==> src/rtl/scan_imem_loader.sv <==
// scan_imem_loader: deserializes a scan-pin session (mode, count, address) and streams
// 32-bit words into IMEM (write mode) or shifts IMEM words out on scan_out (read mode).
module scan_imem_loader #(
    parameter int ADDR_W   = 32,
    parameter int ADDR_INC = 4
) (
    input  logic              clk,
    input  logic              Rst,
    input  logic              scan_en,
    input  logic              scan_in,
    output logic              scan_out,
    output logic              scan_busy,
    output logic [ADDR_W-1:0] mem_addr,
    output logic [31:0]       mem_wdata,
    output logic              mem_we,
    output logic              mem_re,
    input  logic [31:0]       mem_rdata
);
    typedef enum logic [2:0] {IDLE, HDR_CNT, HDR_ADDR, WR_DATA, RD_REQ, RD_WAIT, RD_SHIFT, DONE} state_t;
    localparam logic [ADDR_W-1:0] INC = ADDR_W'(ADDR_INC);
    state_t state, state_n;
    logic              mode;
    logic [4:0]        bcnt;
    logic [31:0]       cnt, shreg, sh_next;
    logic [ADDR_W-1:0] addr, addr_q;
    logic              last, shifting;
    assign sh_next  = {scan_in, shreg[31:1]};
    assign last     = &bcnt;
    assign shifting = state inside {HDR_CNT, HDR_ADDR, WR_DATA, RD_SHIFT};
    always_ff @(posedge clk or posedge Rst)
        if (Rst) state <= IDLE;
        else     state <= state_n;
    // The read address is presented combinationally in RD_REQ so the strobe and address line up.
    always_comb begin
        state_n   = state;
        mem_re    = state == RD_REQ;
        scan_busy = state != IDLE;
        mem_addr  = state == RD_REQ ? addr : addr_q;
        case (state)
            IDLE:     state_n = scan_en ? HDR_CNT : IDLE;
            HDR_CNT:  state_n = last ? HDR_ADDR : HDR_CNT;
            HDR_ADDR: state_n = !last ? HDR_ADDR : cnt == 0 ? DONE : mode ? WR_DATA : RD_REQ;
            WR_DATA:  state_n = last && cnt == 1 ? DONE : WR_DATA;
            RD_REQ:   state_n = RD_WAIT;
            RD_WAIT:  state_n = RD_SHIFT;
            RD_SHIFT: state_n = !last ? RD_SHIFT : cnt == 1 ? DONE : RD_REQ;
            DONE:     state_n = DONE;
            default:  state_n = IDLE;
        endcase
        if (state != IDLE && !scan_en) state_n = IDLE;
    end
    // A word completed on its 32nd bit is written even if scan_en drops in that same cycle.
    always_ff @(posedge clk or posedge Rst)
        if (Rst) begin
            mode      <= 1'b0;
            bcnt      <= '0;
            cnt       <= '0;
            shreg     <= '0;
            addr      <= '0;
            addr_q    <= '0;
            mem_wdata <= '0;
            mem_we    <= 1'b0;
            scan_out  <= 1'b0;
        end else begin
            mem_we   <= state == WR_DATA && last;
            scan_out <= scan_en && (state == RD_WAIT ? mem_rdata[0] : state == RD_SHIFT && !last && shreg[1]);
            bcnt     <= shifting ? bcnt + 5'd1 : 5'd0;
            if (state == IDLE) mode <= scan_in;
            if (state inside {HDR_CNT, HDR_ADDR, WR_DATA}) shreg <= sh_next;
            else if (state == RD_WAIT) shreg <= mem_rdata;
            else if (state == RD_SHIFT) shreg <= shreg >> 1;
            if (state == HDR_CNT && last) cnt <= sh_next;
            if (state == HDR_ADDR && last) addr <= sh_next[ADDR_W-1:0];
            if (state == WR_DATA && last) begin
                mem_wdata <= sh_next;
                addr_q    <= addr;
            end
            if ((state == WR_DATA || state == RD_SHIFT) && last) begin
                addr <= addr + INC;
                cnt  <= cnt - 32'd1;
            end
        end
endmodule

==> config.mk <==
export PLATFORM = asap7
export DESIGN_NAME = scan_imem_loader
export DESIGN_NICKNAME = d
export VERILOG_FILES = /design/src/rtl/scan_imem_loader.sv
export SDC_FILE = /design/constraint.sdc
export NUM_CORES = 1
export LEC_CHECK = 0
export BUFFER_PORTS_ARGS = -buffer_cell BUFx3_ASAP7_75t_R
export CAP_MARGIN = 40
export CELL_PAD_IN_SITES_DETAIL_PLACEMENT = 1
export CELL_PAD_IN_SITES_GLOBAL_PLACEMENT = 1
export CORE_MARGIN = 0.75
export CORE_UTILIZATION = 45
export CORNER = BC
export CTS_CLUSTER_SIZE = 10
export DETAILED_ROUTE_END_ITERATION = 12
export GPL_ROUTABILITY_DRIVEN = 0
export PLACE_DENSITY = 0.81
export REMOVE_ABC_BUFFERS = 1
export SLEW_MARGIN = 10
export SYNTH_ARGS = -nofsm -noshare
export SYNTH_HDL_FRONTEND = slang
export SYNTH_SLANG_ARGS = --single-unit
==> constraint.sdc <==
# times in ps, capacitances in fF
create_clock -name clk -period 860 [get_ports clk]
set_input_delay 172 -clock clk [delete_from_list [all_inputs] [get_ports clk]]
set_output_delay 172 -clock clk [all_outputs]
set_load 0.5 [all_outputs]
Yosys cells after proc, flatten, opt, wreduce, memory -nomap -nowiden
Cells that the tools add are included.
{ "totals": {"reg_bits": 171, "in_bits": 36, "word_cells": 62} }
{ "op_classes": {"add_sub_neg": 3, "n_eq_ne": 8, "n_mux": 20, "n_reduce_logical": 21} }
{ "op_table": {"columns": ["op", "n"], "rows": [
  ["two-way mux 32 bit", 8],
  ["adder 32 x 3 -> 32 bit (second input constant)", 1],
  ["equality test 32 x 1 -> 1 bit (second input constant)", 1],
  ["zero test 32 bit", 1],
  ["subtractor 32 x 1 -> 32 bit (second input constant)", 1],
  ["one-hot mux 3 bit (8 select lines)", 1],
  ["two-way mux 3 bit", 5],
  ["equality test 3 bit (second input constant)", 4],
  ["logical AND 1 bit", 9],
  ["nonzero test 3 bit", 3],
  ["equality test 3 x 2 -> 1 bit (second input constant)", 2],
  ["two-way mux 2 bit", 3],
  ["adder 5 x 1 -> 5 bit (second input constant)", 1],
  ["two-way mux 5 bit", 1],
  ["AND reduction 5 bit", 1],
  ["nonzero test 2 bit", 2],
  ["nonzero test 4 bit", 1],
  ["equality test 3 x 1 -> 1 bit (second input constant)", 1],
  ["zero test 3 bit", 1],
  ["zero test 1 bit", 2],
  ["two-way mux 1 bit", 2],
  ["logical OR 1 bit", 1]
]} }

Logic depth before layout (Yosys ltp)
Gate-level depths: netlist of the first run.
{ "logic_depth": {"depth_word": 6, "mapped_depth": 8} }

Least setup slack after synthesis of the first run
OpenSTA, ideal clock, no wires.
{ "synth_timing": {"path_kind": "flip-flop to output port", "from": "reg state[2]", "to": "out mem_addr[11]", "arrival_ps": 173.1, "required_time_ps": 688.0, "setup_slack_ps": 514.9, "path_stages_with_launch": 7, "cell_sequence": "DFFASRHQNx1 BUFx2 INVx1 NAND2x1 BUFx2 NAND2x1 OA21x2"} }
{ "synth_via": {"elab_chain_len": 2} }
{ "synth_lines": {"columns": ["item", "line", "source"], "rows": [
  ["from (decl)", "21", "state_t state, state_n;"],
  ["from (signal assigned)", "32", "else state <= state_n;"],
  ["equality test 3 bit", "38", "mem_addr = state == RD_REQ ? addr : addr_q;"],
  ["two-way mux 32 bit", "38", null],
  ["to (decl)", "13", "output logic [ADDR_W-1:0] mem_addr,"]
]} }
No other way between the ends.

Worst setup path after layout of the first run
{ "layout_timing": {"from": "reg state[2]", "to": "out mem_addr[28]"} }
The elaborated chain is that of the path after synthesis.

==> impl_metrics.py, run 1 <==
metrics = {
    "synthesis": {
        "synth-main-ff-cell": "DFFASRHQNx1",
        "syn_avg_cell_area_um2": 0.146,
        "synth.distinct_cells": 35,
        "netlist_area_um2": 136,
        "async_flop_share_pct": 100,
        "synth_cells": 928,
        "synthAdderAreaFrac_pct": 0,
        "synth_compound_gate_area_share_pct": 25.2,
        "seq_area_frac_synth_pct": 47.4,
        "yosysWarnings": 1,
        "yosys.area_share.xor_xnor_pct": 0.472,
        "synth_seq_cells": 170,
        "synth_comb_area_leader": "compound AO/OA/AOI/OAI gates",
        "yosys.area_share.simple_pct": 19.8,
    },
    "pwr": {
        "sw_frac_of_total_pct": 34.0,
        "power_frac_seq_pct": 38.5,
        "power.density_mw_per_mm2": 3170,
        "internal_power_mw": 0.333,
        "ir_worst_vdd_uv": 1360,
        "clkPwrFrac_pct": 51.8,
        "leakage_nw": 82.9,
        "p_switching_mw": 0.172,
        "combPwrFrac_pct": 9.7,
    },
    "clocking": {
        "cts.reportedPaths.clkPinSlew_ps": 13,
        "cts_buffers": 17,
        "postCtsSetupBuffers": 0,
        "cts_resized": 0,
        "cts_hold_buf": 0,
        "cts_buffer_depth": 2,
        "cts_tree": "built",
        "clock-sinks": 170,
        "cts_root_buf": "BUFx4",
        "clk_latency_ps": 66,
        "cts-htree-levels": 4,
    },
    "sta": {
        "finalClockSkew_ps": 5.66,
        "rsz0062_at_grt": "false",
        "hold_viol": 0,
        "setup_tns_ps": 0,
        "fmax_ghz": 1.91,
        "drv_slew": 0,
        "slew_headroom_pct": 24.8,
        "finalSetupViolations": 0,
        "worstMarginPinSlew_ps": 240,
        "post-route-min-period_ps": 525,
        "fin_crit_sh_pct": 61.0,
    },
    "setup_path": {
        "crit_required_ps": 688,
        "cpMaxStageDelayCell": "NAND2x2",
        "cp_top_family": "buffers and inverters",
        "start_kind": "register",
        "crit_buf_inv": 3,
        "cp.arrival_ps": 353,
        "crit_type": "register to output port",
        "path_cells": "INVx1 -> NAND2x2 -> BUFx16f -> NAND2x1 -> OA21x2 -> BUFx3",
        "cpPeakStageDelay_ps": 73,
        "cp_max_fo": 28,
        "critPathCaptureType": "output port",
    },
    "detailed_routing": {
        "wl_m4_um": 274,
        "drc_errors": 0,
        "routed_wl_mm": 3.14,
        "viasPerCell": 7.72,
        "wl_m2_mm": 1.23,
        "drt_iter0_drc": 429,
        "dr_total_vias": 10100,
        "drt-wirelength-per-cell_um": 2.40,
        "dr.pass1.iters": 6,
        "ant_nets": 0,
        "wl_m3_mm": 1.55,
    },
    "layout": {
        "multi_input_area_um2": 61.8,
        "utilization_pct": 53.1,
        "syn_to_final_growth_pct": 17.1,
        "drive_gt1_share_pct": 26.0,
        "regArea_um2": 64.4,
        "nets": 1201,
        "fillers": 2020,
        "n_antenna_cell": 0,
        "stdcell_count": 1306,
    },
    "global_routing": {
        "grt_pass1_vias": 9127,
        "grt-ovfl-total": 0,
        "grt_pass1_wl_mm": 4.93,
        "grt_max_degree": 86,
        "gr-usage-all-layers_pct": 10.7,
    },
    "die": {
        "die_x_um": 18.9,
        "start_util_pct": 45.4,
        "io_pins": 104,
        "placementRows": 64,
        "die-height_um": 18.9,
        "dieArea_um2": 356,
        "coreArea_um2": 300,
    },
    "run_status": {
        "outcome": "finished, final reports clean",
    },
    "place": {
        "post-dp-hpwl_mm": 2.15,
        "placed_cells": 1272,
        "io_buffers": 103,
    },
    "job": {
        "cap_violations": 0,
    },
    "min_path": {
        "hold_class": "register to register",
    },
}
-- cell usage after synthesis (all sizes together) (2+ instances only) --
| library cell | number | area, µm² |
|---|---|---|
| OR3 | 18 | 1.57 |
| DFFASRHQN | 170 | 64.4 |
| AOI21 | 28 | 3.27 |
| AND2 | 32 | 2.80 |
| NOR3 | 8 | 1.28 |
| OR4 | 15 | 1.53 |
| OAI21 | 17 | 1.98 |
| OA21 | 89 | 9.08 |
| AO221 | 41 | 5.98 |
| NAND2 | 88 | 7.70 |
| BUF | 66 | 4.90 |
| AO21 | 45 | 3.95 |
| XNOR2 | 2 | 0.321 |
| AND5 | 8 | 0.933 |
| AND3 | 35 | 3.06 |
| INV | 109 | 4.77 |
| AO222 | 8 | 1.40 |
| AO22 | 8 | 1.05 |
| AOI211 | 14 | 2.45 |
| XOR2 | 2 | 0.321 |
| OR5 | 7 | 0.816 |
| OA211 | 5 | 0.583 |
| OAI22 | 9 | 1.31 |
| AOI22 | 5 | 0.729 |
| AO32 | 16 | 1.87 |
| OR2 | 15 | 1.31 |
| NOR2 | 49 | 4.29 |
| AND4 | 14 | 1.43 |
-- layout make-up --
cell class	count	share of cell area [%]
tie	170	4.67
sequential	170	40.5
tap	128	2.34
inverter	109	3.01
clock buffer	19	2.37
timing repair buffer	115	7.20
clock inverter	13	1.06
multi-input combinational	582	38.8
-- metrics by stage --
step           hold WS, ps  power [mW]  worst slack [ps]  instance area [µm²]
4_1_cts               39.2       0.505               348                  159
3_5_place_dp          41.7       0.246               417                  153
3_3_place_gp          41.2       0.245               408                  152
2_1_floorplan         40.0       0.231               282                  138
5_1_grt               40.1       0.519               324                  159
6_report              39.9       0.505               335                  159
-- state kept, by name, summed over array words and instances (netlist names) --
signal,count
mode,1
addr_q,32
shreg,31
bcnt,5
state,3
cnt,32
addr,32
mem_wdata,32
mem_we,1
scan_out,1
-- worst paths after layout --
check / start / endpoint / slack, ps / cells after the start
worst max-delay path: state[2] / mem_addr[28] / 335 / 6
worst min-delay path: addr[0] / addr_q[0] / 40 / 1
worst max register to register: state[2] / mem_wdata[24] / 437 / 6
worst min register to register: addr[0] / addr_q[0] / 40 / 1
max in group asynchronous: Rst / cnt[24] / 614 / 4
min in group asynchronous: Rst / addr_q[7] / 106 / 2
-- metal layers --
layer	vias to the layer above	share of wire, %	GRT usage (%)
M1	3561	-	-
M2	5764	39	26.4
M3	646	49	21.2
M4	110	8.7	2.24
M5	0	2.6	2.80
M6	0	0	0
M7	-	0	0
-- kinds of logic (layout without fill, tap and decap cells) --
family                    count (synthesis)  after routing
other                                     1            170
xor gates and xnor gates                  4              4
and+or+nand+nor                         290            290
buffers and inverters                   175            256
DFF                                     170            170
AOI/OAI and AO/OA                       288            288
-- worst register-to-register path: stages (launching register included) --
cell	delay, ps
DFFASRHQNx1	63
INVx1	57
OR4x2	103
BUFx3	61
BUFx16f	53
NAND2x1	56
OA21x2	18
-- cells in the final DEF, fill, tap and decap left out, types with 7 or more instances in the layout --
cell         instances
AND2x2              32
AND3x1              35
AND4x1              14
AND5x1               8
AO21x1              44
AO221x1             41
AO222x2              8
AO22x1               8
AO32x1              16
AOI211x1            14
AOI21x1             28
BUFx10              17
BUFx3              107
DFFASRHQNx1        170
INVx1              108
INVx5                7
NAND2x1             87
NOR2x1              49
NOR3x1               8
OA21x2              89
OAI21x1             17
OAI22x1              9
OR2x2               15
OR3x1               18
OR4x1               14
OR5x1                7
TIEHIx1            170
-- power groups by stage --
stage	clock network [mW]	registers, mW	logic, mW
3_5_place_dp	0	0.199	0.0477
6_report	0.262	0.195	0.0489
2_1_floorplan	0	0.196	0.0344
4_1_cts	0.263	0.195	0.0478
3_3_place_gp	0	0.199	0.0466
5_1_grt	0.272	0.195	0.0519
(Power assumes the default switching activity.)
==> run 2: changes to the inputs <==
--- a/config.mk
+++ b/config.mk
@@ -5,17 +5,18 @@
 export SDC_FILE = /design/constraint.sdc
 export NUM_CORES = 1
 export LEC_CHECK = 0
+export ABC_AREA = 1
 export BUFFER_PORTS_ARGS = -buffer_cell BUFx3_ASAP7_75t_R
 export CAP_MARGIN = 40
 export CELL_PAD_IN_SITES_DETAIL_PLACEMENT = 1
 export CELL_PAD_IN_SITES_GLOBAL_PLACEMENT = 1
 export CORE_MARGIN = 0.75
-export CORE_UTILIZATION = 45
+export CORE_UTILIZATION = 44
 export CORNER = BC
 export CTS_CLUSTER_SIZE = 10
 export DETAILED_ROUTE_END_ITERATION = 12
 export GPL_ROUTABILITY_DRIVEN = 0
-export PLACE_DENSITY = 0.81
+export PLACE_DENSITY = 0.83
 export REMOVE_ABC_BUFFERS = 1
 export SLEW_MARGIN = 10
 export SYNTH_ARGS = -nofsm -noshare
==> constraint.sdc (replaced) <==
# times in ps, capacitances in fF
create_clock -name clk -period 440 [get_ports clk]
set_input_delay 88 -clock clk [delete_from_list [all_inputs] [get_ports clk]]
set_output_delay 88 -clock clk [all_outputs]
set_load 0.5 [all_outputs]
==> impl_metrics.py, run 2 <==
metrics = {
    "synthesis": {
        "synth_seq_cells": 170,
        "synth_cells": 1061,
        "netlist_top_cells_count": "170 x DFFASRHQNx1, 162 x AO21x1, 158 x NOR2x1",
        "synth.most_common_cell": "DFFASRHQNx1",
        "yosysWarnings": 1,
        "synth.distinct_cells": 38,
        "synth_comb_area_leader": "simple AND/OR/NAND/NOR gates",
        "async_flop_share_pct": 100,
        "ys_top_cells_by_area": "DFFASRHQNx1 44%, AO21x1 9.8%, NOR2x1 9.5%",
        "netlist_area_um2": 145,
        "syn_avg_cell_area_um2": 0.137,
        "seq_area_frac_synth_pct": 44.5,
        "yosys.area_share.xor_xnor_pct": 1.88,
        "synthAdderAreaFrac_pct": 0,
        "synth_area_leader_cell": "DFFASRHQNx1",
        "yosys.area_share.simple_pct": 23.9,
        "synth_compound_gate_area_share_pct": 22.4,
        "synth_top_area_share_pct": 44.5,
        "synth-main-ff-cell": "DFFASRHQNx1",
    },
    "clocking": {
        "cts_buffers": 17,
        "cts_tree": "built",
        "clk_latency_ps": 65,
        "cts_hold_buf": 0,
        "cts-htree-levels": 4,
        "cts_buffer_depth": 2,
        "cts_resized": 0,
        "cts_root_buf": "BUFx4",
        "clock-sinks": 170,
        "postCtsSetupBuffers": 0,
        "cts.reportedPaths.clkPinSlew_ps": 15,
    },
    "die": {
        "dieArea_um2": 386,
        "start_util_pct": 44.2,
        "placementRows": 67,
        "coreArea_um2": 328,
        "die_x_um": 19.7,
        "io_pins": 104,
        "die-height_um": 19.7,
    },
    "setup_path": {
        "ff2ff_path_depth": 9,
        "cp.arrival_ps": 313,
        "r2r-end": "addr[13]",
        "crit_required_ps": 352,
        "reg2reg_from": "state[1]",
        "startpoint": "state[2]",
        "start_kind": "register",
        "critPathCaptureType": "output port",
        "crit_type": "register to output port",
        "cp_max_fo": 45,
        "r2r_slack_ps": 96,
    },
    "detailed_routing": {
        "wl_m3_mm": 1.58,
        "dr.pass1.iters": 4,
        "ant_nets": 0,
        "dr_total_vias": 10300,
        "drt-wirelength-per-cell_um": 2.15,
        "drc_errors": 0,
        "routed_wl_mm": 3.13,
        "viasPerCell": 7.08,
        "wl_m2_mm": 1.24,
        "drt_iter0_drc": 320,
        "wl_m4_um": 249,
    },
    "sta": {
        "worstMarginPinSlew_ps": 122,
        "post-route-min-period_ps": 401,
        "hold_viol": 0,
        "setup_tns_ps": 0,
        "finalSetupViolations": 0,
        "setup_ws_ps": 39.0,
        "holdWs_ps": 27.6,
        "fmax_ghz": 2.49,
        "finalClockSkew_ps": 5.26,
        "drv_slew": 0,
        "rsz0062_at_grt": "false",
        "fin_crit_sh_pct": 91.1,
        "slew_headroom_pct": 61.9,
    },
    "layout": {
        "nets": 1345,
        "final_cell_mix": "170 x DFFASRHQNx1, 170 x TIEHIx1, 162 x AO21x1",
        "n_antenna_cell": 0,
        "fillers": 2274,
        "drive_gt1_share_pct": 21.6,
        "syn_to_final_growth_pct": 15.8,
    },
    "place": {
        "io_buffers": 103,
        "post-dp-hpwl_mm": 2.23,
        "dpl_worst_slack_ps": 109,
    },
    "job": {
        "cap_violations": 0,
    },
    "global_routing": {
        "grt-ovfl-total": 0,
        "grt_pass1_wl_mm": 5.01,
        "grt_max_degree": 47,
        "gr-usage-all-layers_pct": 10.1,
        "grt_pass1_vias": 9895,
    },
    "pwr": {
        "ir_worst_vdd_uv": 2380,
        "power.density_mw_per_mm2": 6920,
        "leakage_nw": 89.9,
    },
    "run_status": {
        "outcome": "finished, final reports clean",
    },
    "min_path": {
        "hold_class": "primary input to asynchronous set/reset pin",
    },
}
[run 2: cell count changes in the layout (fill, tap and decap cells not counted), sizes merged, moves of 8 or more]
| cell | delta |
|---|---|
| OR4 | -13 |
| AO21 | +117 |
| INV | +23 |
| AND2 | +28 |
| XOR2 | +12 |
| AOI211 | -14 |
| NOR2 | +116 |
| OAI21 | +16 |
| OR3 | -15 |
| AO222 | -8 |
| OA21 | -70 |
| OR2 | -11 |
| AO32 | -12 |
[run 2: worst max-delay path, cell delays in order (launching register included)]
cell and delay, ps:
DFFASRHQNx1 65, INVx1 31, AND3x1 47, BUFx6f 33, NOR2x1 14, AO21x1 19, BUFx3 13
[run 2: kinds of logic after synthesis]
group | Yosys count
compound gates | 309
xor+xnor | 17
buf+inv | 192
flops | 170
other cells | 1
simple gates | 372
[run 2: per-stage QoR]
| stage | std cells | instance area [µm²] | utilization, % | power, mW |
|---|---|---|---|---|
| final | 1456 | 168 | 51.1 | 1.16 |
| after floorplan | 1171 | 148 | - | 0.619 |
| after global placement | 1421 | 162 | 49.4 | 0.661 |
| after detailed placement | 1422 | 162 | 49.5 | 0.666 |
| after global routing | 1456 | 168 | 51.1 | 1.20 |
| after CTS | 1454 | 168 | 51.0 | 1.17 |
[run 2: power by group]
group | leakage (nW) | switching (mW) | total, mW | internal, mW
clock | 4.47 | 0.240 | 0.503 | 0.262
combinational | 68.3 | 0.140 | 0.225 | 0.0854
sequential | 17.2 | 0.0228 | 0.434 | 0.411
total | 89.9 | 0.403 | 1.16 | 0.759
[run 2: per-layer routing]
| layer | vias to the layer above | share of wire [%] | global-route usage (%) |
|---|---|---|---|
| M5 | 0 | 2.0 | 2.01 |
| M7 | - | 0 | 0 |
| M6 | 0 | 0 | 0 |
| M2 | 5890 | 40 | 24.3 |
| M1 | 3812 | - | - |
| M3 | 527 | 50 | 20.6 |
| M4 | 77 | 8.0 | 2.14 |
[run 2: cell type report]
type	instances	area (µm²)	share of cell area [%]
Clock buffer	21	3.92	2.34
Tap cell	134	3.91	2.33
Multi-Input combinational cell	698	69.9	41.6
Clock inverter	11	1.24	0.738
Tie cell	170	7.44	4.43
Inverter	133	5.95	3.54
Sequential cell	170	64.4	38.4
Timing Repair Buffer	119	11.1	6.62
[run 2: worst max-delay path by stage]
stage | endpoint | slack [ps] | depth (start not counted)
2_1_floorplan | mem_addr[0] | 12 | 5
3_3_place_gp | mem_addr[28] | 114 | 6
3_5_place_dp | addr[13] | 109 | 9
4_1_cts | mem_addr[1] | 43 | 6
5_1_grt | mem_addr[31] | 29 | 6
6_report | mem_addr[31] | 39 | 6
